<file path="config.mk">
export PLATFORM = ihp-sg13g2
export DESIGN_NAME = if_fetch_unit_flat
export DESIGN_NICKNAME = d
export VERILOG_FILES = /design/src/rtl/if_fetch_unit_if.sv /design/src/rtl/if_fetch_unit.sv /design/src/flat_wrapper.sv
export SDC_FILE = /design/constraint.sdc
export NUM_CORES = 1
export LEC_CHECK = 0
export ABC_CLOCK_PERIOD_IN_PS = 1500
export BUFFER_PORTS_ARGS = -buffer_cell sg13g2_buf_2
export CORE_ASPECT_RATIO = 2
export CORE_MARGIN = 20
export CORE_UTILIZATION = 50
export CTS_CLUSTER_DIAMETER = 50
export DETAILED_ROUTE_END_ITERATION = 7
export PLACE_DENSITY = 0.85
export SLEW_MARGIN = 10
export SYNTH_ARGS = -nofsm -noshare
export SYNTH_HDL_FRONTEND = slang
export SYNTH_SLANG_ARGS = --single-unit
</file>
<file path="constraint.sdc">
create_clock -name clk -period 1.5 [get_ports clk]
set_clock_uncertainty 0.1 [all_clocks]
set_input_delay 0 -clock clk [delete_from_list [all_inputs] [get_ports clk]]
set_output_delay 0 -clock clk [all_outputs]
set_load 0.01 [all_outputs]
</file>
<file path="src/rtl/if_fetch_unit_if.sv">
// Fetch-unit bundle: pipeline control in, instruction memory req/ack, IF_ID outputs.
// master = fetch unit side, slave = pipeline/memory environment side.
interface if_fetch_unit_if;
  logic        freeze;
  logic        branchTaken;
  logic [31:0] branchAddress;
  logic        memReq;
  logic [31:0] memAddr;
  logic        memAck;
  logic [31:0] memRdata;
  logic [31:0] PCPlus;
  logic [31:0] inst;
  logic        instValid;

  modport master (
    input  freeze, branchTaken, branchAddress, memAck, memRdata,
    output memReq, memAddr, PCPlus, inst, instValid
  );

  modport slave (
    output freeze, branchTaken, branchAddress, memAck, memRdata,
    input  memReq, memAddr, PCPlus, inst, instValid
  );
endinterface

</file>
<file path="src/rtl/if_fetch_unit.sv">
// Instruction fetch unit: owns the PC, fetches over a variable-latency req/ack
// handshake and presents PCPlus/inst/instValid to IF_ID, with branch redirect.
module if_fetch_unit #(
  parameter logic [31:0] RESET_PC = 32'h0000_0000
) (
  input logic            clk,
  input logic            rst,
  if_fetch_unit_if.master fu
);

  typedef enum logic [1:0] {S_FETCH, S_VALID, S_DISCARD} state_e;

  state_e      state_q, state_d;
  logic [31:0] pc_q, pc_d;
  logic [31:0] stale_addr_q, stale_addr_d;
  logic [31:0] pc_plus_q, pc_plus_d;
  logic [31:0] inst_q, inst_d;
  logic        inst_valid_q, inst_valid_d;

  logic        mem_req;
  logic [31:0] mem_addr;
  logic        ack;

  // Request is a pure function of state so an outstanding fetch never changes
  // address or drops while waiting; a branch only redirects pc for later.
  always_comb begin
    mem_req  = 1'b0;
    mem_addr = pc_q;
    if (!rst) begin
      case (state_q)
        S_FETCH:   mem_req = 1'b1;
        S_VALID:   mem_req = !fu.freeze;
        S_DISCARD: begin
          mem_req  = 1'b1;
          mem_addr = stale_addr_q;
        end
        default:   mem_req = 1'b0;
      endcase
    end
  end

  assign ack = fu.memAck & mem_req;

  always_comb begin
    state_d      = state_q;
    pc_d         = pc_q;
    stale_addr_d = stale_addr_q;
    pc_plus_d    = pc_plus_q;
    inst_d       = inst_q;
    inst_valid_d = inst_valid_q;

    if (fu.branchTaken) begin
      pc_d         = fu.branchAddress & 32'hFFFF_FFFC;
      inst_valid_d = 1'b0;
      // An unacked request must still be drained; its response is dropped.
      if (mem_req && !ack) begin
        state_d      = S_DISCARD;
        stale_addr_d = mem_addr;
      end else begin
        state_d = S_FETCH;
      end
    end else begin
      case (state_q)
        S_FETCH: begin
          if (ack) begin
            inst_d       = fu.memRdata;
            pc_plus_d    = pc_q + 32'd4;
            pc_d         = pc_q + 32'd4;
            inst_valid_d = 1'b1;
            state_d      = S_VALID;
          end
        end
        S_VALID: begin
          if (!fu.freeze) begin
            if (ack) begin
              inst_d       = fu.memRdata;
              pc_plus_d    = pc_q + 32'd4;
              pc_d         = pc_q + 32'd4;
              inst_valid_d = 1'b1;
            end else begin
              inst_valid_d = 1'b0;
              state_d      = S_FETCH;
            end
          end
        end
        S_DISCARD: begin
          if (ack) state_d = S_FETCH;
        end
        default: state_d = S_FETCH;
      endcase
    end
  end

  always_ff @(posedge clk) begin
    if (rst) begin
      state_q      <= S_FETCH;
      pc_q         <= RESET_PC;
      stale_addr_q <= 32'h0;
      pc_plus_q    <= 32'h0;
      inst_q       <= 32'h0;
      inst_valid_q <= 1'b0;
    end else begin
      state_q      <= state_d;
      pc_q         <= pc_d;
      stale_addr_q <= stale_addr_d;
      pc_plus_q    <= pc_plus_d;
      inst_q       <= inst_d;
      inst_valid_q <= inst_valid_d;
    end
  end

  assign fu.memReq    = mem_req;
  assign fu.memAddr   = mem_addr;
  assign fu.PCPlus    = pc_plus_q;
  assign fu.inst      = inst_q;
  assign fu.instValid = inst_valid_q;

endmodule
</file>
<file path="src/flat_wrapper.sv">
// flat-port wrapper written by rule: the top's interface ports become plain ports
module if_fetch_unit_flat 
#(
  parameter logic [31:0] RESET_PC = 32'h0000_0000
)
  (clk, rst, fu_freeze, fu_branchTaken, fu_branchAddress, fu_memAck, fu_memRdata, fu_memReq, fu_memAddr, fu_PCPlus, fu_inst, fu_instValid);
  if_fetch_unit_if fu_i ();
  input logic clk;
  input logic rst;
  input wire logic [$bits(fu_i.freeze)-1:0] fu_freeze;
  input wire logic [$bits(fu_i.branchTaken)-1:0] fu_branchTaken;
  input wire logic [$bits(fu_i.branchAddress)-1:0] fu_branchAddress;
  input wire logic [$bits(fu_i.memAck)-1:0] fu_memAck;
  input wire logic [$bits(fu_i.memRdata)-1:0] fu_memRdata;
  output wire logic [$bits(fu_i.memReq)-1:0] fu_memReq;
  output wire logic [$bits(fu_i.memAddr)-1:0] fu_memAddr;
  output wire logic [$bits(fu_i.PCPlus)-1:0] fu_PCPlus;
  output wire logic [$bits(fu_i.inst)-1:0] fu_inst;
  output wire logic [$bits(fu_i.instValid)-1:0] fu_instValid;
  assign fu_i.freeze = fu_freeze;
  assign fu_i.branchTaken = fu_branchTaken;
  assign fu_i.branchAddress = fu_branchAddress;
  assign fu_i.memAck = fu_memAck;
  assign fu_i.memRdata = fu_memRdata;
  assign fu_memReq = fu_i.memReq;
  assign fu_memAddr = fu_i.memAddr;
  assign fu_PCPlus = fu_i.PCPlus;
  assign fu_inst = fu_i.inst;
  assign fu_instValid = fu_i.instValid;
  if_fetch_unit #(.RESET_PC(RESET_PC)) u_core (.clk(clk), .rst(rst), .fu(fu_i));
endmodule
</file>
<file path="ihp-sg13g2_excerpts/config.mk">
# From ihp-sg13g2/config.mk (excerpt)
# A value set with ?= is a default, which the design's own settings replace.
export DONT_USE_CELLS += \
sg13g2_lgcp_1 \
sg13g2_sighold \
sg13g2_slgcp_1 \
sg13g2_dfrbp_2
export CORE_MARGIN ?= 17.5
export PLACE_DENSITY ?= 0.65
export MIN_ROUTING_LAYER    ?= Metal2
export MAX_ROUTING_LAYER    ?= Metal5
</file>
<file path="ihp-sg13g2_excerpts/tech.lef">
# From ihp-sg13g2/lef/sg13g2_tech.lef (excerpt)
LAYER Metal2
  TYPE ROUTING ;
  DIRECTION VERTICAL ;
  PITCH 0.48 ;
  WIDTH 0.20 ;
END Metal2
LAYER Metal3
  TYPE ROUTING ;
  DIRECTION HORIZONTAL ;
  PITCH 0.42 ;
  WIDTH 0.20 ;
END Metal3
LAYER Metal4
  TYPE ROUTING ;
  DIRECTION VERTICAL ;
  PITCH 0.48 ;
  WIDTH 0.20 ;
END Metal4
LAYER Metal5
  TYPE ROUTING ;
  DIRECTION HORIZONTAL ;
  PITCH 0.42 ;
  WIDTH 0.20 ;
END Metal5
# From ihp-sg13g2/lef/sg13g2_stdcell.lef (excerpt)
SITE CoreSite
  CLASS CORE ;
  SIZE 0.48 BY 3.78 ;
END CoreSite
</file>
<file path="ihp-sg13g2_excerpts/setRC.tcl">
# From ihp-sg13g2/setRC.tcl (excerpt)
# Resistance in kohm and capacitance in pF, per um of wire. Final timing uses extracted values instead.
set_layer_rc -layer Metal2 -resistance 2.53519E-03 -capacitance 1.69121E-04
set_layer_rc -layer Metal3 -resistance 1.54329E-03 -capacitance 1.82832E-04
set_layer_rc -layer Metal4 -resistance 6.31424E-04 -capacitance 1.66454E-04
set_layer_rc -layer Metal5 -resistance 6.84051E-04 -capacitance 8.57431E-05
set_wire_rc -signal -resistance 2.07259E-03 -capacitance 1.73072E-04
set_wire_rc -clock -resistance 2.48603E-03 -capacitance 1.44812E-04
</file>
<file path="ihp-sg13g2_excerpts/cells.lib">
/* Parts of the Liberty data used for synthesis and timing (excerpt, values as in the source). It
   holds, for a selection of cell families, the type with the most total area after synthesis (run
   1). It also covers part of the worst setup path after layout (run 1). Delay tables are given for
   some arcs of that path, cut to the rows and columns near its slews and loads. Further tables are
   examples, with their first few index points only. Everything else is left out. */
/* ihp-sg13g2/lib/sg13g2_stdcell_typ_1p20V_25C.lib */
library (sg13g2_stdcell_typ_1p20V_25C) {
  delay_model : table_lookup;
  capacitive_load_unit (1,pf);
  leakage_power_unit : "1pW";
  time_unit : "1ns";
  voltage_unit : "1V";
  input_threshold_pct_fall : 50;
  input_threshold_pct_rise : 50;
  nom_temperature : 25;
  nom_voltage : 1.2;
  output_threshold_pct_fall : 50;
  output_threshold_pct_rise : 50;
  slew_lower_threshold_pct_fall : 20;
  slew_lower_threshold_pct_rise : 20;
  slew_upper_threshold_pct_fall : 80;
  slew_upper_threshold_pct_rise : 80;
  operating_conditions (sg13g2_stdcell_typ_1p20V_25C) {
    process : 1;
    temperature : 25;
    voltage : 1.2;
  }
  power_lut_template (POWER_7x7ds1) {
    variable_1 : input_transition_time;
    variable_2 : total_output_net_capacitance;
  }
  lu_table_template (TIMING_DELAY_7x7ds1) {
    variable_1 : input_net_transition;
    variable_2 : total_output_net_capacitance;
  }
  power_lut_template (passive_POWER_7x1ds1) {
    variable_1 : input_transition_time;
  }
  cell (sg13g2_a21oi_1) {
    area : 9.072;
    cell_leakage_power : 114.477;
    pin (Y) {
      direction : "output";
      function : "!((A1*A2)+B1)";
      timing () {
        related_pin : "A1";
        timing_sense : negative_unate;
        timing_type : combinational;
        cell_fall (TIMING_DELAY_7x7ds1) {
          index_1 ("0.0186, 0.0966");
          index_2 ("0.001, 0.0234");
          values ( \
            "0.0394872, 0.134277", \
            "0.0686326, 0.176287" \
          );
        }
      }
      internal_power () {
        related_pin : "B1";
        rise_power (POWER_7x7ds1) {
          index_1 ("0.0186, 0.0966, 0.174");
          index_2 ("0.001, 0.0234");
          values ( \
            "0.00220478, 0.00264468", \
            "0.00214634, 0.00240001", \
            "0.00229774, 0.00232475" \
          );
        }
      }
    }
    pin (A1) {
      direction : "input";
      capacitance : 0.00301392;
    }
    pin (A2) {
      direction : "input";
      capacitance : 0.00304949;
    }
    pin (B1) {
      direction : "input";
      capacitance : 0.00287829;
    }
  }
  cell (sg13g2_and2_1) {
    area : 9.072;
    pin (X) {
      direction : "output";
      function : "(A*B)";
      timing () {
        related_pin : "A";
        timing_sense : positive_unate;
        timing_type : combinational;
        cell_rise (TIMING_DELAY_7x7ds1) {
          index_1 ("0.0186, 0.0966");
          index_2 ("0.0234, 0.039");
          values ( \
            "0.135082, 0.178785", \
            "0.168245, 0.211872" \
          );
        }
      }
    }
    pin (A) {
      direction : "input";
      capacitance : 0.00254256;
    }
    pin (B) {
      direction : "input";
      capacitance : 0.00253612;
    }
  }
  cell (sg13g2_buf_4) {
    area : 14.5152;
    pin (X) {
      direction : "output";
      function : "A";
      timing () {
        related_pin : "A";
        timing_sense : positive_unate;
        timing_type : combinational;
        cell_rise (TIMING_DELAY_7x7ds1) {
          index_1 ("0.0186, 0.0966, 0.174");
          index_2 ("0.001, 0.0936");
          values ( \
            "0.0708627, 0.146472", \
            "0.112562, 0.189354", \
            "0.142069, 0.221334" \
          );
        }
      }
    }
    pin (A) {
      direction : "input";
      capacitance : 0.00370215;
    }
  }
  cell (sg13g2_dfrbpq_1) {
    area : 48.9888;
    cell_leakage_power : 510.516;
    pin (Q) {
      direction : "output";
      function : "IQ";
    }
    pin (CLK) {
      direction : "input";
      capacitance : 0.00276968;
      internal_power () {
        rise_power (passive_POWER_7x1ds1) {
          index_1 ("0.0186, 0.0966, 0.174");
          values ( \
            "0.0110468, 0.0106605, 0.0106869" \
          );
        }
      }
    }
    pin (D) {
      direction : "input";
      capacitance : 0.00141962;
    }
    pin (RESET_B) {
      direction : "input";
      capacitance : 0.00508666;
    }
    ff (IQ,IQN) {
      clear : "RESET_B'";
      clocked_on : "CLK";
      next_state : "D";
    }
  }
  cell (sg13g2_nand2_1) {
    area : 7.2576;
    cell_leakage_power : 81.2456;
    pin (Y) {
      direction : "output";
      function : "!(A*B)";
    }
    pin (A) {
      direction : "input";
      capacitance : 0.00288593;
    }
    pin (B) {
      direction : "input";
      capacitance : 0.00297812;
    }
  }
  cell (sg13g2_or3_1) {
    area : 12.7008;
    pin (X) {
      direction : "output";
      function : "(A+B+C)";
      timing () {
        related_pin : "C";
        timing_sense : positive_unate;
        timing_type : combinational;
        cell_rise (TIMING_DELAY_7x7ds1) {
          index_1 ("0.0966, 0.174, 0.3294");
          index_2 ("0.0234, 0.039");
          values ( \
            "0.159668, 0.203109", \
            "0.183625, 0.2273", \
            "0.219189, 0.262248" \
          );
        }
      }
    }
    pin (A) {
      direction : "input";
      capacitance : 0.00259423;
    }
    pin (B) {
      direction : "input";
      capacitance : 0.00252763;
    }
    pin (C) {
      direction : "input";
      capacitance : 0.00240308;
    }
  }
}
</file>
# --- Word level (Yosys, flattened, before mapping) ---
# Index checks and enable logic that the tools add are counted.
word_totals:
  regBits: 131
  latchBits: 0
  ramBits: 0
  rom_bits: 0
  input_bits: 69
  elab_cells: 57
  memories: 0
classes:
  addsub: 1
  n_mul: 0
  n_div: 0
  n_lt_le_gt_ge: 0
  n_eq_ne: 8
  n_shift: 0
  muxes: 25
  bitwise: 2
  reduce_logical: 14
ops:
  columns: ["operator", "n"]
  rows:
  - ["$mux W32", 9]
  - ["$pmux W32 S2", 3]
  - ["$add A32 B3 Y32 const B", 1]
  - ["$mux W2", 6]
  - ["$ne A3 B2 Y1 const B", 2]
  - ["$ne A3 B3 Y1 const B", 2]
  - ["$pmux W2 S3", 1]
  - ["$reduce_and A2 Y1", 3]
  - ["$reduce_and A3 Y1", 2]
  - ["$mux W1", 4]
  - ["$pmux W1 S2", 2]
  - ["$reduce_and A4 Y1", 1]
  - ["$reduce_or A2 Y1", 2]
  - ["$reduce_bool A3 Y1", 1]
  - ["$eq A2 B1 Y1 const B", 1]
  - ["$eq A2 B2 Y1 const B", 1]
  - ["$logic_not A1 Y1", 2]
  - ["$logic_not A2 Y1", 1]
  - ["$ne A2 B1 Y1 const B", 1]
  - ["$ne A2 B2 Y1 const B", 1]
  - ["$reduce_bool A2 Y1", 1]
  - ["$and A1 B1 Y1", 1]
  - ["$logic_and A1 B1 Y1", 1]
  - ["$not A1 Y1", 1]

# --- Longest topological paths before layout ---
# Gate-level depths: netlist (run 1).
logic_depth:
  depth_word: 9
  mapped_depth: 8
  mapped_depth_nobuf: 5

# --- Worst setup path before layout (run 1) ---
# OpenSTA, ideal clock, no wires.
synth_path:
  path_type: "reg2reg"
  start: "register u_core.pc_q[15]"
  end: "register u_core.pc_q[31]"
  setup_ps: 134
  arrival_ps: 1219
  required_ps: 1266
  path_slack_ps: 47
  path_stages_with_launch: 7
  n_path_buf: 1
  synth_period_minus_slack_ps: 1453
  path_cell_list: "dfrbpq_1 buf_16 nand4_1 nor4_2 and3_2 mux2_2 nor4_2"
synth_via:
  elab_chain_cells: 5
synth_rtl:
  columns: ["element", "line_no", "source"]
  rows:
  - ["start: declaration", "if_fetch_unit.sv:14", "logic [31:0] pc_q, pc_d;"]
  - ["start signal: assignment", "if_fetch_unit.sv:104", "pc_q <= pc_d;"]
  - ["$add A32 B3 Y32 (*)", "if_fetch_unit.sv:68, if_fetch_unit.sv:78", null]
  - ["$mux W32 (*)", "if_fetch_unit.sv:65, if_fetch_unit.sv:75", null]
  - ["$mux W32", "if_fetch_unit.sv:74", "if (!fu.freeze) begin"]
  - ["$pmux W32 S2 (*)", "if_fetch_unit.sv:63", "case (state_q)"]
  - ["$mux W32 (*)", "if_fetch_unit.sv:52", "if (fu.branchTaken) begin"]
# Mark *: on every way between the ends. The rest lies on a longest branch, timed or not. The select of a mux whose other input is x is not followed.
# A chain may end at the register's enable or synchronous reset.

# --- Final worst setup path (run 1) ---
layout_path:
  start: "register u_core.state_q[0]"
  end: "register u_core.state_q[0]"
layout_via:
  elab_chain_cells: 7
  word_cells_on_any_way: 14
  classes_between: "eq/ne (6); mux (4); bitwise (1); reduce/logical (3)"
layout_rtl:
  columns: ["element", "line_no", "source"]
  rows:
  - ["start: declaration", "if_fetch_unit.sv:13", "state_e state_q, state_d;"]
  - ["start signal: assignment", "if_fetch_unit.sv:103", "state_q <= state_d;"]
  - ["$eq A2 B2 Y1 / $logic_not A2 Y1 (equally long branches)", "if_fetch_unit.sv:30, if_fetch_unit.sv:63", null]
  - ["$reduce_or A2 Y1 (no line)", null, null]
  - ["$pmux W1 S2", "if_fetch_unit.sv:30", "case (state_q)"]
  - ["$mux W1", "if_fetch_unit.sv:29", "if (!rst) begin"]
  - ["$and A1 B1 Y1", "if_fetch_unit.sv:42", "assign ack = fu.memAck & mem_req;"]
  - ["$ne A3 B2 Y1 (no line) / $ne A3 B3 Y1 (equally long branches)", null, null]
  - ["$reduce_and A4 Y1 (no line)", null, null]
# Parallel ways exist; a longest one is shown, timed or not.

# --- Use of the excerpt's cells after synthesis (run 1) ---
synth_cell_usage:
  columns: ["lib_cell", "n", "total_area_um2"]
  rows:
  - ["dfrbpq_1", 127, 6221.6]
  - ["a21oi_1", 79, 716.7]
  - ["nand2_1", 91, 660.4]
  - ["buf_4", 8, 116.1]
  - ["and2_1", 12, 108.9]
  - ["or3_1", 2, 25.4]
  - ["types not in the excerpt (33)", 431, 4706.5]
  - ["all cells", 750, 12555.6]

# --- Slew, load and delay along the final worst setup path (run 1) ---
# Loads are pin plus wire capacitance. Wire resistance can move a delay away from a plain table lookup.
layout_path_start:
  path_type: "reg2reg"
  launch_clock_arrival_ns: 0.3620
layout_path_arcs:
  columns: ["lib_cell", "arc", "edges", "input_wire_delay_ns", "input_slew_ns", "output_load_pF", "arc_delay_ns", "out_arrival_ns"]
  rows:
  - ["dfrbpq_2", "CLK -> Q", "rise -> rise", 0.0000, 0.0233, 0.0263, 0.2093, 0.5713]
  - ["and2_1", "A -> X", "rise -> rise", 0.0001, 0.0648, 0.0346, 0.1856, 0.7570]
  - ["or3_1", "C -> X", "rise -> rise", 0.0006, 0.1474, 0.0387, 0.2175, 0.9752]
  - ["buf_4", "A -> X", "rise -> rise", 0.0003, 0.1627, 0.0557, 0.1836, 1.1591]
  - ["a21oi_1", "A1 -> Y", "rise -> fall", 0.0006, 0.0740, 0.0043, 0.0754, 1.2352]
  - ["dlygate4sd3_1", "A -> X", "fall -> fall", 0.0000, 0.0533, 0.0035, 0.3868, 1.6220]
layout_capture:
  arrival_ns: 1.6220
  required_ns: 1.6436
  path_slack_ns: 0.0216

==> results of run 1 <==
[critical path, stage by stage (launching register included)]
cell	delay, ns
dfrbpq_2	0.21
and2_1	0.19
or3_1	0.22
buf_4	0.18
a21oi_1	0.08
dlygate4sd3_1	0.39
[cell usage in the layout, fill, tap and decap left out, drive strengths merged, types with 22 or more instances in the layout]
master       instances
o21ai               48
xor2                22
a21oi               81
mux2                32
tiehi              127
nor3                50
dlygate4sd3         74
xnor2               28
nand2               93
buf                345
nor2                89
dfrbpq             127
[power breakdown]
part / switching [mW] / internal [mW]
Clock: 1.28 / 3.16
Combinational: 0.423 / 0.399
Sequential: 0.0700 / 4.78
[layout make-up]
cell class | instances | share of cell area, %
Sequential cell | 127 | 34.83
Timing Repair Buffer | 370 | 21.35
Inverter | 10 | 0.3045
Multi-Input combinational cell | 531 | 29.83
Clock buffer | 49 | 8.415
Clock inverter | 1 | 0.03045
Tie cell | 129 | 5.238
[metrics by stage]
step | TNS [ns] | utilization [%] | instances
after floorplan | 0 | - | 877
after global placement | 0 | 60.94 | 1080
after detailed placement | 0 | 60.94 | 1080
after CTS | 0 | 72.15 | 1205
after global routing | -0.1647 | 72.89 | 1217
final | 0 | 72.89 | 1217
[registers in the layout, summed over array words and instances (netlist names)]
| register | count |
|---|---|
| u_core.pc_q | 30 |
| u_core.state_q | 2 |
| u_core.fu.instValid | 1 |
| u_core.stale_addr_q | 32 |
| u_core.fu.PCPlus | 30 |
| u_core.fu.inst | 32 |
[routing by layer]
layer   wire, um  GRT usage (%)  vias to the layer above
Metal5         0              0                        -
Metal3     12460          14.20                      309
Metal1         -              -                     3447
Metal2     17320          29.66                     3174
Metal4      2318         0.7842                        0
[final timing paths]
kind                             to  slack, ns  cells past startpoint
max               u_core.state_q[0]       0.02                      5
min              u_core.fu.inst[15]       0.09                      4
max reg2reg       u_core.state_q[0]       0.02                      5
min reg2reg  u_core.stale_addr_q[0]       0.18                      1
[kinds of logic (layout without fill, tap and decap cells)]
family / after synthesis / count (layout)
compound gates: 132 / 132
other cells: 2 / 129
flops: 127 / 127
buf+inv: 90 / 430
simple gates: 317 / 317
mux: 32 / 32
xor+xnor: 50 / 50
[timing repair]
item / CTS / global route
hold endpoints to repair: 81 / 0
gates resized for setup: 6 / 18
hold buffers: 74 / 0
endpoints found under the setup margin: 19 / 69
setup buffers: 1 / 12
pin swaps: 0 / 4
==> results.txt, run 1 <==
status: finished with violations
failing checks: max-fanout violations
Design Power: 10.12 mW
fin crit share: 98.56%
Fmax achieved: 676.4 MHz
XOR/XNOR Fraction of Synth Area: 5.780%
IO Port Bufs: 162
CTS H-tree lvls: 5
Post-Syn Instances: 750
area leader, netlist: dfrbpq_1
routed vias/inst: 5.694
Die Wd: 152.1 um
GRT Overall Usage: 10.64%
Worst Setup Start Kind: register
NumNets Final: 1287
hold_ws: 0.08916 ns
Core ar.: 24520 um2
area delta synth->final: 42.36%
Primary FF master, synth: dfrbpq_1
Hold Path Class: in2reg
Final min period: 1.478 ns
max-fanout violation count: 1
max-cap violation count: 0
CTS tree: done
largest family of logic cells by synthesized area: simple AND/OR/NAND/NOR gates
die area: 40160 um2
Die Span Y: 264.1 um
mux contribution to synthesized area: 4.653%
Final setup viols: 0
# diodes: 0
Reg-to-Reg Start: u_core.state_q[0]
pre-CTS setup slack: 0.05657 ns
fin area: 17870 um2
clock buffer depth: 3
simple-gate area share of the yosys netlist: 21.92%
Post-Synthesis Cell Area: 12560 um2
CTS Sinks: 127
initial antenna violation count: 0
fraction of layout cells with a size suffix above 1: 21.77%
Slew Limit Fails: 0
CP Capture Type: register
CP startpoint: u_core.state_q[0]
P_leak: 570.7 nW
post-synthesis compound-gate area fraction: 9.696%
Seq/Total Area, Yosys: 49.55%
syn avg cell area: 16.74 um2
most instantiated library cell after synthesis: dfrbpq_1
Final Wtd Congestion: 0.5714
starting density of the core: 51.21%
DRT iter0 DRCs: 505
critical path type: reg2reg
dpl cell area: 14940 um2
row count: 58
vias in the first global route: 6601
CP arrival: 1.62 ns
Crit Path Max Fanout: 7
largest net degree at the start of global routing: 17
Max transition margin: 87.66%
CTS root buf: buf_8
Routed WL: 32.09 mm
# DRC: 0
routed vias: 6930
CP required: 1.64 ns
antenna-violating nets left: 0
area of the multi-input gates: 5333 um2
worst setup margin: 0.02160 ns
Area contributors post-synth: dfrbpq_1 (50%), a21oi_1 (5.7%), nand2_1 (5.3%)
PwrDens: 566.0 nW/um2
Max VDD drop: 23.03 mV
DRT Pass-1 Iters: 5
DR WL/cell: 26.37 um
cell types with the highest counts after synthesis: dfrbpq_1 (127), nand2_1 (91), nor2_1 (87), a21oi_1 (79), nor3_1 (50)
num ports: 167
n_taps: 0
clock latency at the later pin of the worst-skew pair: 0.37 ns
Worst-Margin Slew: 0.3094 ns
final hold viol count: 0
register area: 6225 um2
number of buffers created by CTS: 49
Netlist cell types: 39
clk slew on worst S/H paths: 0.02 ns
synth warn: 1
Yosys top cell area share: 49.55%
HPWL after DPL: 22.72 mm
Seq cells post-synth: 127
remaining global-route overflow: 0
fillers: 1024
HP Start: fu_memRdata[15]
first-pass GRT wire length: 47.60 mm
Note: power is estimated with default switching activity, not from simulation.
==> run 2, diff against run 1 <==
--- a/config.mk
+++ b/config.mk
@@ -5,14 +5,15 @@
 export SDC_FILE = /design/constraint.sdc
 export NUM_CORES = 1
 export LEC_CHECK = 0
+export ABC_AREA = 1
 export ABC_CLOCK_PERIOD_IN_PS = 1500
 export BUFFER_PORTS_ARGS = -buffer_cell sg13g2_buf_2
 export CORE_ASPECT_RATIO = 2
 export CORE_MARGIN = 20
-export CORE_UTILIZATION = 50
+export CORE_UTILIZATION = 49
 export CTS_CLUSTER_DIAMETER = 50
 export DETAILED_ROUTE_END_ITERATION = 7
-export PLACE_DENSITY = 0.85
+export PLACE_DENSITY = 0.86
 export SLEW_MARGIN = 10
 export SYNTH_ARGS = -nofsm -noshare
 export SYNTH_HDL_FRONTEND = slang
==> run 2 against run 1 <==
The flow finishes with violations (max-fanout violations, negative setup slack). Critical path depth rose by 10. Global-route usage rose by 1.7 points. Flip-flop and latch count did not move. Combinational power rose by 6.0%. Largest cell class unchanged. Highest routed layer is now Metal5.
==> results.txt, run 2 <==
critical path type: reg2reg
Max VDD drop: 9.537 mV (-59%)
cell-by-cell trace of the critical path: nand2_2 -> nor3_2 -> nand4_1 -> nor3_2 -> nand3_1 -> buf_4 -> nor3_2 -> nand3_1 -> buf_4 -> nor2_2 -> nand3_1 -> nand2_2 -> nand2_2 -> nand2_2 -> a21oi_1
initial antenna violation count: 0 (unchanged)
final hold viol count: 0 (unchanged)
routed vias: 7490 (+8.1%)
max-cap violation count: 0 (unchanged)
row count: 55 (-5.2%)
syn avg cell area: 15.49 um2 (-7.5%)
post-synthesis compound-gate area fraction: 22.64% (+13 points)
Area contributors post-synth: dfrbpq_1 (57%), a21oi_1 (11%), o21ai_1 (8.3%)
IO Port Bufs: 162 (unchanged)
CP required: 1.63 ns (about the same)
XOR/XNOR Fraction of Synth Area: 0.3977% (-5.4 points)
Worst Setup Start Kind: register
Switching Share: 18.51% (+0.93 points)
hold_ws: 0.07763 ns (-0.01153 ns)
cell types with the highest counts after synthesis: a21oi_1 (137), dfrbpq_1 (127), inv_1 (105), o21ai_1 (100), nand2_1 (92)
Worst-Margin Slew: 0.3101 ns (+0.0007279 ns)
status: finished with violations
CP arrival: 2.15 ns (+0.53 ns)
most instantiated library cell after synthesis: a21oi_1
Net Sw Power: 1.896 mW (+6.6%)
max-fanout violation count: 1 (unchanged)
n_taps: 0 (unchanged)
failing checks: max-fanout violations, negative setup slack
GRT Overall Usage: 12.38% (+1.7 points)
CTS root buf: buf_8
Max stage delay on crit path: 0.20 ns (-0.19 ns)
Cells after DPL: 1086 (+0.56%)
RSZ-0062 raised after global routing: true
CTS tree: done
Final Wtd Congestion: 0.5531 (-3.2%)
DRT iter0 DRCs: 638 (+26%)
worst setup margin: -0.5146 ns (-0.5362 ns)
largest net degree at the start of global routing: 17 (unchanged)
Power Internal: 8.348 mW (+0.13%)
Seq/Total Area, Yosys: 56.82% (+7.3 points)
Netlist cell types: 26 (-33%)
Flop pwr share: 47.1% (-0.9 points)
Die Wd: 145.7 um (-4.2%)
Yosys top cell area share: 56.82% (+7.3 points)
Post-Syn Instances: 707 (-5.7%)
largest family of logic cells by synthesized area: compound AO/OA/AOI/OAI gates
synth warn: 1 (unchanged)
DR WL/cell: 30.02 um (+14%)
number of buffers created by CTS: 49 (unchanged)
Slew Limit Fails: 0 (unchanged)
Seq cells post-synth: 127 (unchanged)
post-layout util: 82.39% (+9.5 points)
PwrDens: 568.9 nW/um2 (+0.53%)
Crit Path Max Fanout: 5 (-2)
clk slew on worst S/H paths: 0.02 ns (about the same)
starting density of the core: 50.10% (-1.1 points)
P_leak: 440.3 nW (-23%)
remaining global-route overflow: 0 (unchanged)
commonest non-fill, non-tap cell in the layout: buf_2
CTS H-tree lvls: 5 (unchanged)
first-pass GRT wire length: 50.36 mm (+5.8%)
area delta synth->final: 64.44%
NumNets Final: 1308 (+1.6%)
Post-Synthesis Cell Area: 10950 um2 (-13%)
CP Capture Type: register
fin crit share: 134.3% (+36 points)
Die Span Y: 251.4 um (-4.8%)
num ports: 167 (unchanged)
fin area: 18010 um2 (+0.74%)
DRT Pass-1 Iters: 5 (unchanged)
Primary FF master, synth: dfrbpq_1
Max transition margin: 87.63% (about the same)
clock latency at the later pin of the worst-skew pair: 0.37 ns (about the same)
die area: 36630 um2 (-8.8%)
clock buffer depth: 3 (unchanged)
most frequent cells in the layout: buf_2 (178), tiehi (127), dfrbpq_1 (122)
Critical Path Most Common Cell: nand2_2
Gate power share: 8.5% (+0.4 points)
Core ar.: 21850 um2 (-11%)
Fmax achieved: 496.4 MHz (-27%)
simple-gate area share of the yosys netlist: 11.24% (-11 points)
vias in the first global route: 6927 (+4.9%)
fraction of layout cells with a size suffix above 1: 27.90% (+6.1 points)
Final min period: 2.015 ns (+0.5362 ns)
CP max-delay cell: nand4_1
area leader, netlist: dfrbpq_1
mux contribution to synthesized area: 0% (-4.7 points)
CTS Sinks: 127 (unchanged)
antenna-violating nets left: 0 (unchanged)
pre-CTS setup slack: -0.2448 ns (-0.3014 ns)
HPWL after DPL: 21.66 mm (-4.7%)
clock share of power: 44.4% (+0.5 points)
Final Non-Filler Cells: 1240 (+1.9%)
routed vias/inst: 6.040 (+6.1%)
# DRC: 0 (unchanged)
Final setup viols: 42 (+42)
Hold Path Class: in2reg
Setup TNS: -14.78 ns (-14.78 ns)
Design Power: 10.24 mW (+1.3%)
# diodes: 0 (unchanged)
Routed WL: 37.22 mm (+16%)
dpl cell area: 14280 um2 (-4.4%)
==> run 2: cell types whose count changed after synthesis, sizes merged, moves of 13 or more <==
cell and change:
o21ai +52, nand4 -14, nor3 -41, a21oi +56, mux2 -32, inv +95, xor2 -20, buf -29
nor2 -71, nor4 -13, a22oi +27, xnor2 -27
==> run 2: kinds of logic (layout without fill, tap and decap cells) <==
family          count (synthesis)  count (layout)
compound gates                267             267
buf+inv                       156             562
simple gates                  152             152
flops                         127             127
xor+xnor                        3               3
other cells                     2             129
==> run 2: worst paths after layout <==
path / to / from / slack (ns) / depth (start not counted)
max: u_core.fu.PCPlus[30] / u_core.pc_q[3] / -0.51 / 15
min: u_core.pc_q[8] / rst / 0.08 / 3
max reg2reg: u_core.fu.PCPlus[30] / u_core.pc_q[3] / -0.51 / 15
min reg2reg: u_core.stale_addr_q[0] / u_core.stale_addr_q[0] / 0.19 / 2
==> run 2: area by class of cell <==
cell class | count | area (um2)
flip-flops and latches | 127 | 6231
repair buffers | 405 | 4723
multi-input cells | 422 | 3997
fillers | 677 | 3848
clock buffers | 51 | 1519
tie cells | 129 | 936.2
inverters | 105 | 595.1
clock inverters | 1 | 5.443
==> run 2: metal layers <==
| layer | share of wire (%) | wire length [um] | global-route usage (%) | up-vias |
|---|---|---|---|---|
| Metal3 | 37 | 13800 | 15.75 | 571 |
| Metal1 | - | - | - | 3383 |
| Metal4 | 12 | 4373 | 1.520 | 4 |
| Metal2 | 51 | 19040 | 35.07 | 3532 |
| Metal5 | 0.030 | 11 | 0 | - |
==> run 2: power groups by stage <==
stage | combinational [mW] | clock, mW | sequential, mW
final | 0.872 | 4.54 | 4.83
after global routing | 0.935 | 4.72 | 4.83
after CTS | 0.736 | 4.46 | 4.82
after detailed placement | 0.603 | 0 | 4.85
after global placement | 0.589 | 0 | 4.85
after floorplan | 0.287 | 0 | 4.85
==> run 2: worst max-delay path, delay by kind of cell, from the launching register on <==
kind            cells  cell delay (ns)
buf+inv             2             0.23
simple gates       12             1.29
flops               1             0.19
compound gates      1             0.05
==> run 2: timing repair <==
item                                    CTS  global route
endpoints found under the setup margin  101           116
hold buffers                             68             0
pin swaps                                19            38
hold endpoints to repair                 78             0
setup buffers                            29            30
gates resized for setup                  49            77
==> run 3, diff against run 2 <==
--- a/config.mk
+++ b/config.mk
@@ -6,15 +6,16 @@
 export NUM_CORES = 1
 export LEC_CHECK = 0
 export ABC_AREA = 1
-export ABC_CLOCK_PERIOD_IN_PS = 1500
+export ABC_CLOCK_PERIOD_IN_PS = 2530
 export BUFFER_PORTS_ARGS = -buffer_cell sg13g2_buf_2
 export CORE_ASPECT_RATIO = 2
 export CORE_MARGIN = 20
-export CORE_UTILIZATION = 49
+export CORE_UTILIZATION = 50
 export CTS_CLUSTER_DIAMETER = 50
 export DETAILED_ROUTE_END_ITERATION = 7
-export PLACE_DENSITY = 0.86
-export SLEW_MARGIN = 10
+export PLACE_DENSITY = 0.84
+export SETUP_SLACK_MARGIN = 0.05
+export SLEW_MARGIN = 20
 export SYNTH_ARGS = -nofsm -noshare
 export SYNTH_HDL_FRONTEND = slang
 export SYNTH_SLANG_ARGS = --single-unit
==> constraint.sdc (replaced) <==
create_clock -name clk -period 2.53 [get_ports clk]
set_clock_uncertainty 0.1 [all_clocks]
set_input_delay 0 -clock clk [delete_from_list [all_inputs] [get_ports clk]]
set_output_delay 0 -clock clk [all_outputs]
set_load 0.01 [all_outputs]
==> run 3 against run 2 <==
Clock power shrank 42%. Power shrank 42%. Largest power group unchanged. Worst hold slack better by 0.0011 ns. Utilization down 5.4 points. Cell count fell by 7.2%. Largest cell class unchanged. The flow finishes with violations (max-fanout violations).
==> results.txt, run 3 (synthesis results as in run 2) <==
critical path type: reg2reg
CTS H-tree lvls: 5 (unchanged)
Max stage delay on crit path: 0.38 ns (+0.18 ns)
PwrDens: 362.4 nW/um2 (-36%)
Worst R2R Path Depth: 15 (unchanged)
HPWL after DPL: 19.63 mm (-9.3%)
Routed WL: 30.60 mm (-18%)
Die Wd: 144.6 um (-0.73%)
IO Port Bufs: 162 (unchanged)
Setup TNS: 0 ns (+14.78 ns)
Fmax achieved: 442.9 MHz (-11%)
pre-CTS setup slack: 0.3029 ns (+0.5477 ns)
Gate power share: 7.1% (-1.4 points)
largest net degree at the start of global routing: 17 (unchanged)
clock share of power: 44.7% (+0.3 points)
failing checks: max-fanout violations
# DRC: 0 (unchanged)
Switching Share: 17.58% (-0.93 points)
NumNets Final: 1221 (-6.7%)
commonest non-fill, non-tap cell in the layout: buf_2
RSZ-0062 raised after global routing: true
P_leak: 456.9 nW (+3.8%)
Final Non-Filler Cells: 1151 (-7.2%)
max-cap violation count: 0 (unchanged)
vias in the first global route: 6389 (-7.8%)
DR WL/cell: 26.58 um (-11%)
Final setup viols: 0 (-100%)
Slew Limit Fails: 0 (unchanged)
Net Sw Power: 1.043 mW (-45%)
worst setup margin: 0.2723 ns (+0.7868 ns)
# diodes: 0 (unchanged)
Final Wtd Congestion: 0.5711 (+3.3%)
Max transition margin: 90.23% (+2.6 points)
clock buffer depth: 3 (unchanged)
CP required: 2.67 ns (+1.04 ns)
Worst-Margin Slew: 0.2451 ns (-0.06501 ns)
Critical R2R Capture: u_core.pc_q[8]
routed vias/inst: 5.691 (-5.8%)
CP Capture Type: register
GRT Overall Usage: 11.68% (-0.70 points)
starting density of the core: 51.50% (+1.4 points)
Die Span Y: 249.3 um (-0.85%)
hold path endpoint: u_core.fu.inst[6]
Final min period: 2.258 ns (+0.2432 ns)
num ports: 167 (unchanged)
Power Internal: 4.888 mW (-41%)
CTS tree: done
area delta synth->final: 49.48%
CP arrival: 2.40 ns (+0.25 ns)
Flop pwr share: 48.3% (+1.2 points)
Hold Path Class: in2reg
hold_ws: 0.07872 ns (+0.001090 ns)
Reg-to-Reg Start: u_core.state_q[1]
Critical Path Most Common Cell: inv_1
remaining global-route overflow: 0 (unchanged)
fin crit share: 89.24% (-45 points)
number of buffers created by CTS: 49 (unchanged)
routed vias: 6550 (-13%)
Max VDD drop: 6.763 mV (-29%)
cell-by-cell trace of the critical path: nor2_1 -> inv_1 -> a21oi_1 -> inv_1 -> nor2b_1 -> inv_1 -> nor2_1 -> inv_1 -> nor2_2 -> inv_1 -> buf_1 -> nor3_1 -> inv_1 -> a21oi_1 -> dlygate4sd3_1
fraction of layout cells with a size suffix above 1: 19.46% (-8.4 points)
initial antenna violation count: 0 (unchanged)
Reg2Reg Setup Slack: 0.27 ns (+0.79 ns)
die area: 36060 um2 (-1.6%)
fillers: 809 (+19%)
n_taps: 0 (unchanged)
HP Start: fu_memRdata[6]
row count: 54 (-1.8%)
max-fanout violation count: 1 (unchanged)
final hold viol count: 0 (unchanged)
clock latency at the later pin of the worst-skew pair: 0.37 ns (about the same)
Worst Setup Start Kind: register
Hold Crit Depth: 4 (+1)
most frequent cells in the layout: buf_2 (164), a21oi_1 (137), dfrbpq_1 (127), tiehi (127), inv_1 (106)
first-pass GRT wire length: 46.48 mm (-7.7%)
clk slew on worst S/H paths: 0.03 ns (about the same)
antenna-violating nets left: 0 (unchanged)
CTS root buf: buf_8
DRT iter0 DRCs: 595 (-6.7%)
status: finished with violations
CP max-delay cell: dlygate4sd3_1
Cells after DPL: 1014 (-6.6%)
DRT Pass-1 Iters: 5 (unchanged)
CTS Sinks: 127 (unchanged)
Crit Path Max Fanout: 8 (+3)
Core ar.: 21260 um2 (-2.7%)
==> run 3: how the worst max path moves through the flow <==
stage | startpoint | end | slack (ns) | depth (start not counted)
after detailed placement | u_core.pc_q[2] | u_core.pc_q[30] | 0.30 | 12
after CTS | u_core.state_q[1] | u_core.pc_q[8] | 0.1 | 15
after global routing | u_core.state_q[1] | u_core.pc_q[8] | 0.02 | 15
after global placement | u_core.pc_q[3] | u_core.fu.PCPlus[31] | 0.39 | 12
final | u_core.state_q[1] | u_core.pc_q[8] | 0.27 | 15
after floorplan | u_core.pc_q[3] | u_core.fu.PCPlus[29] | 0.75 | 12
==> run 3: final cells by class <==
cell class	instances	area, um2	area share, %
Timing Repair Buffer	318	3368	20.57
Clock inverter	1	5.443	0.03326
Inverter	105	571.5	3.492
Clock buffer	49	1504	9.190
Sequential cell	127	6222	38.01
Multi-Input combinational cell	422	3761	22.98
Tie cell	129	936.2	5.720
==> run 3: stage by stage <==
step	power [mW]	utilization, %	cell area, um2
after floorplan	3.045	-	11870
after global placement	3.180	63.30	13460
after detailed placement	3.189	63.30	13460
after CTS	5.891	76.85	16340
after global routing	6.086	76.98	16370
final	5.931	76.98	16370
==> run 3: power by group through the flow <==
stage | Clock [mW] | Sequential [mW] | Combinational, mW
floorplan | 0 | 2.88 | 0.170
global placement | 0 | 2.88 | 0.302
detailed placement | 0 | 2.88 | 0.309
CTS | 2.64 | 2.86 | 0.394
global route | 2.76 | 2.87 | 0.459
finish | 2.65 | 2.86 | 0.418
==> run 3: repair_timing <==
action                                  CTS  global route
hold endpoints to repair                 75             0
setup buffers                             0             3
endpoints found under the setup margin    0            16
gates resized for setup                   0             2
hold buffers                             84             0
==> run 3: layer usage <==
metal	global-route usage [%]	up-vias	wire length, um
Metal1	-	3204	-
Metal2	34.02	3054	17010
Metal3	14.94	290	11790
Metal4	0.3880	2	1788
Metal5	0	-	3
==> run 3: worst max-delay path: cells and delay by family, from the launching register on <==
family / cells / cell delay [ns]
flops: 1 / 0.19
compound gates: 2 / 0.20
simple gates: 5 / 0.57
buf+inv: 8 / 1.09
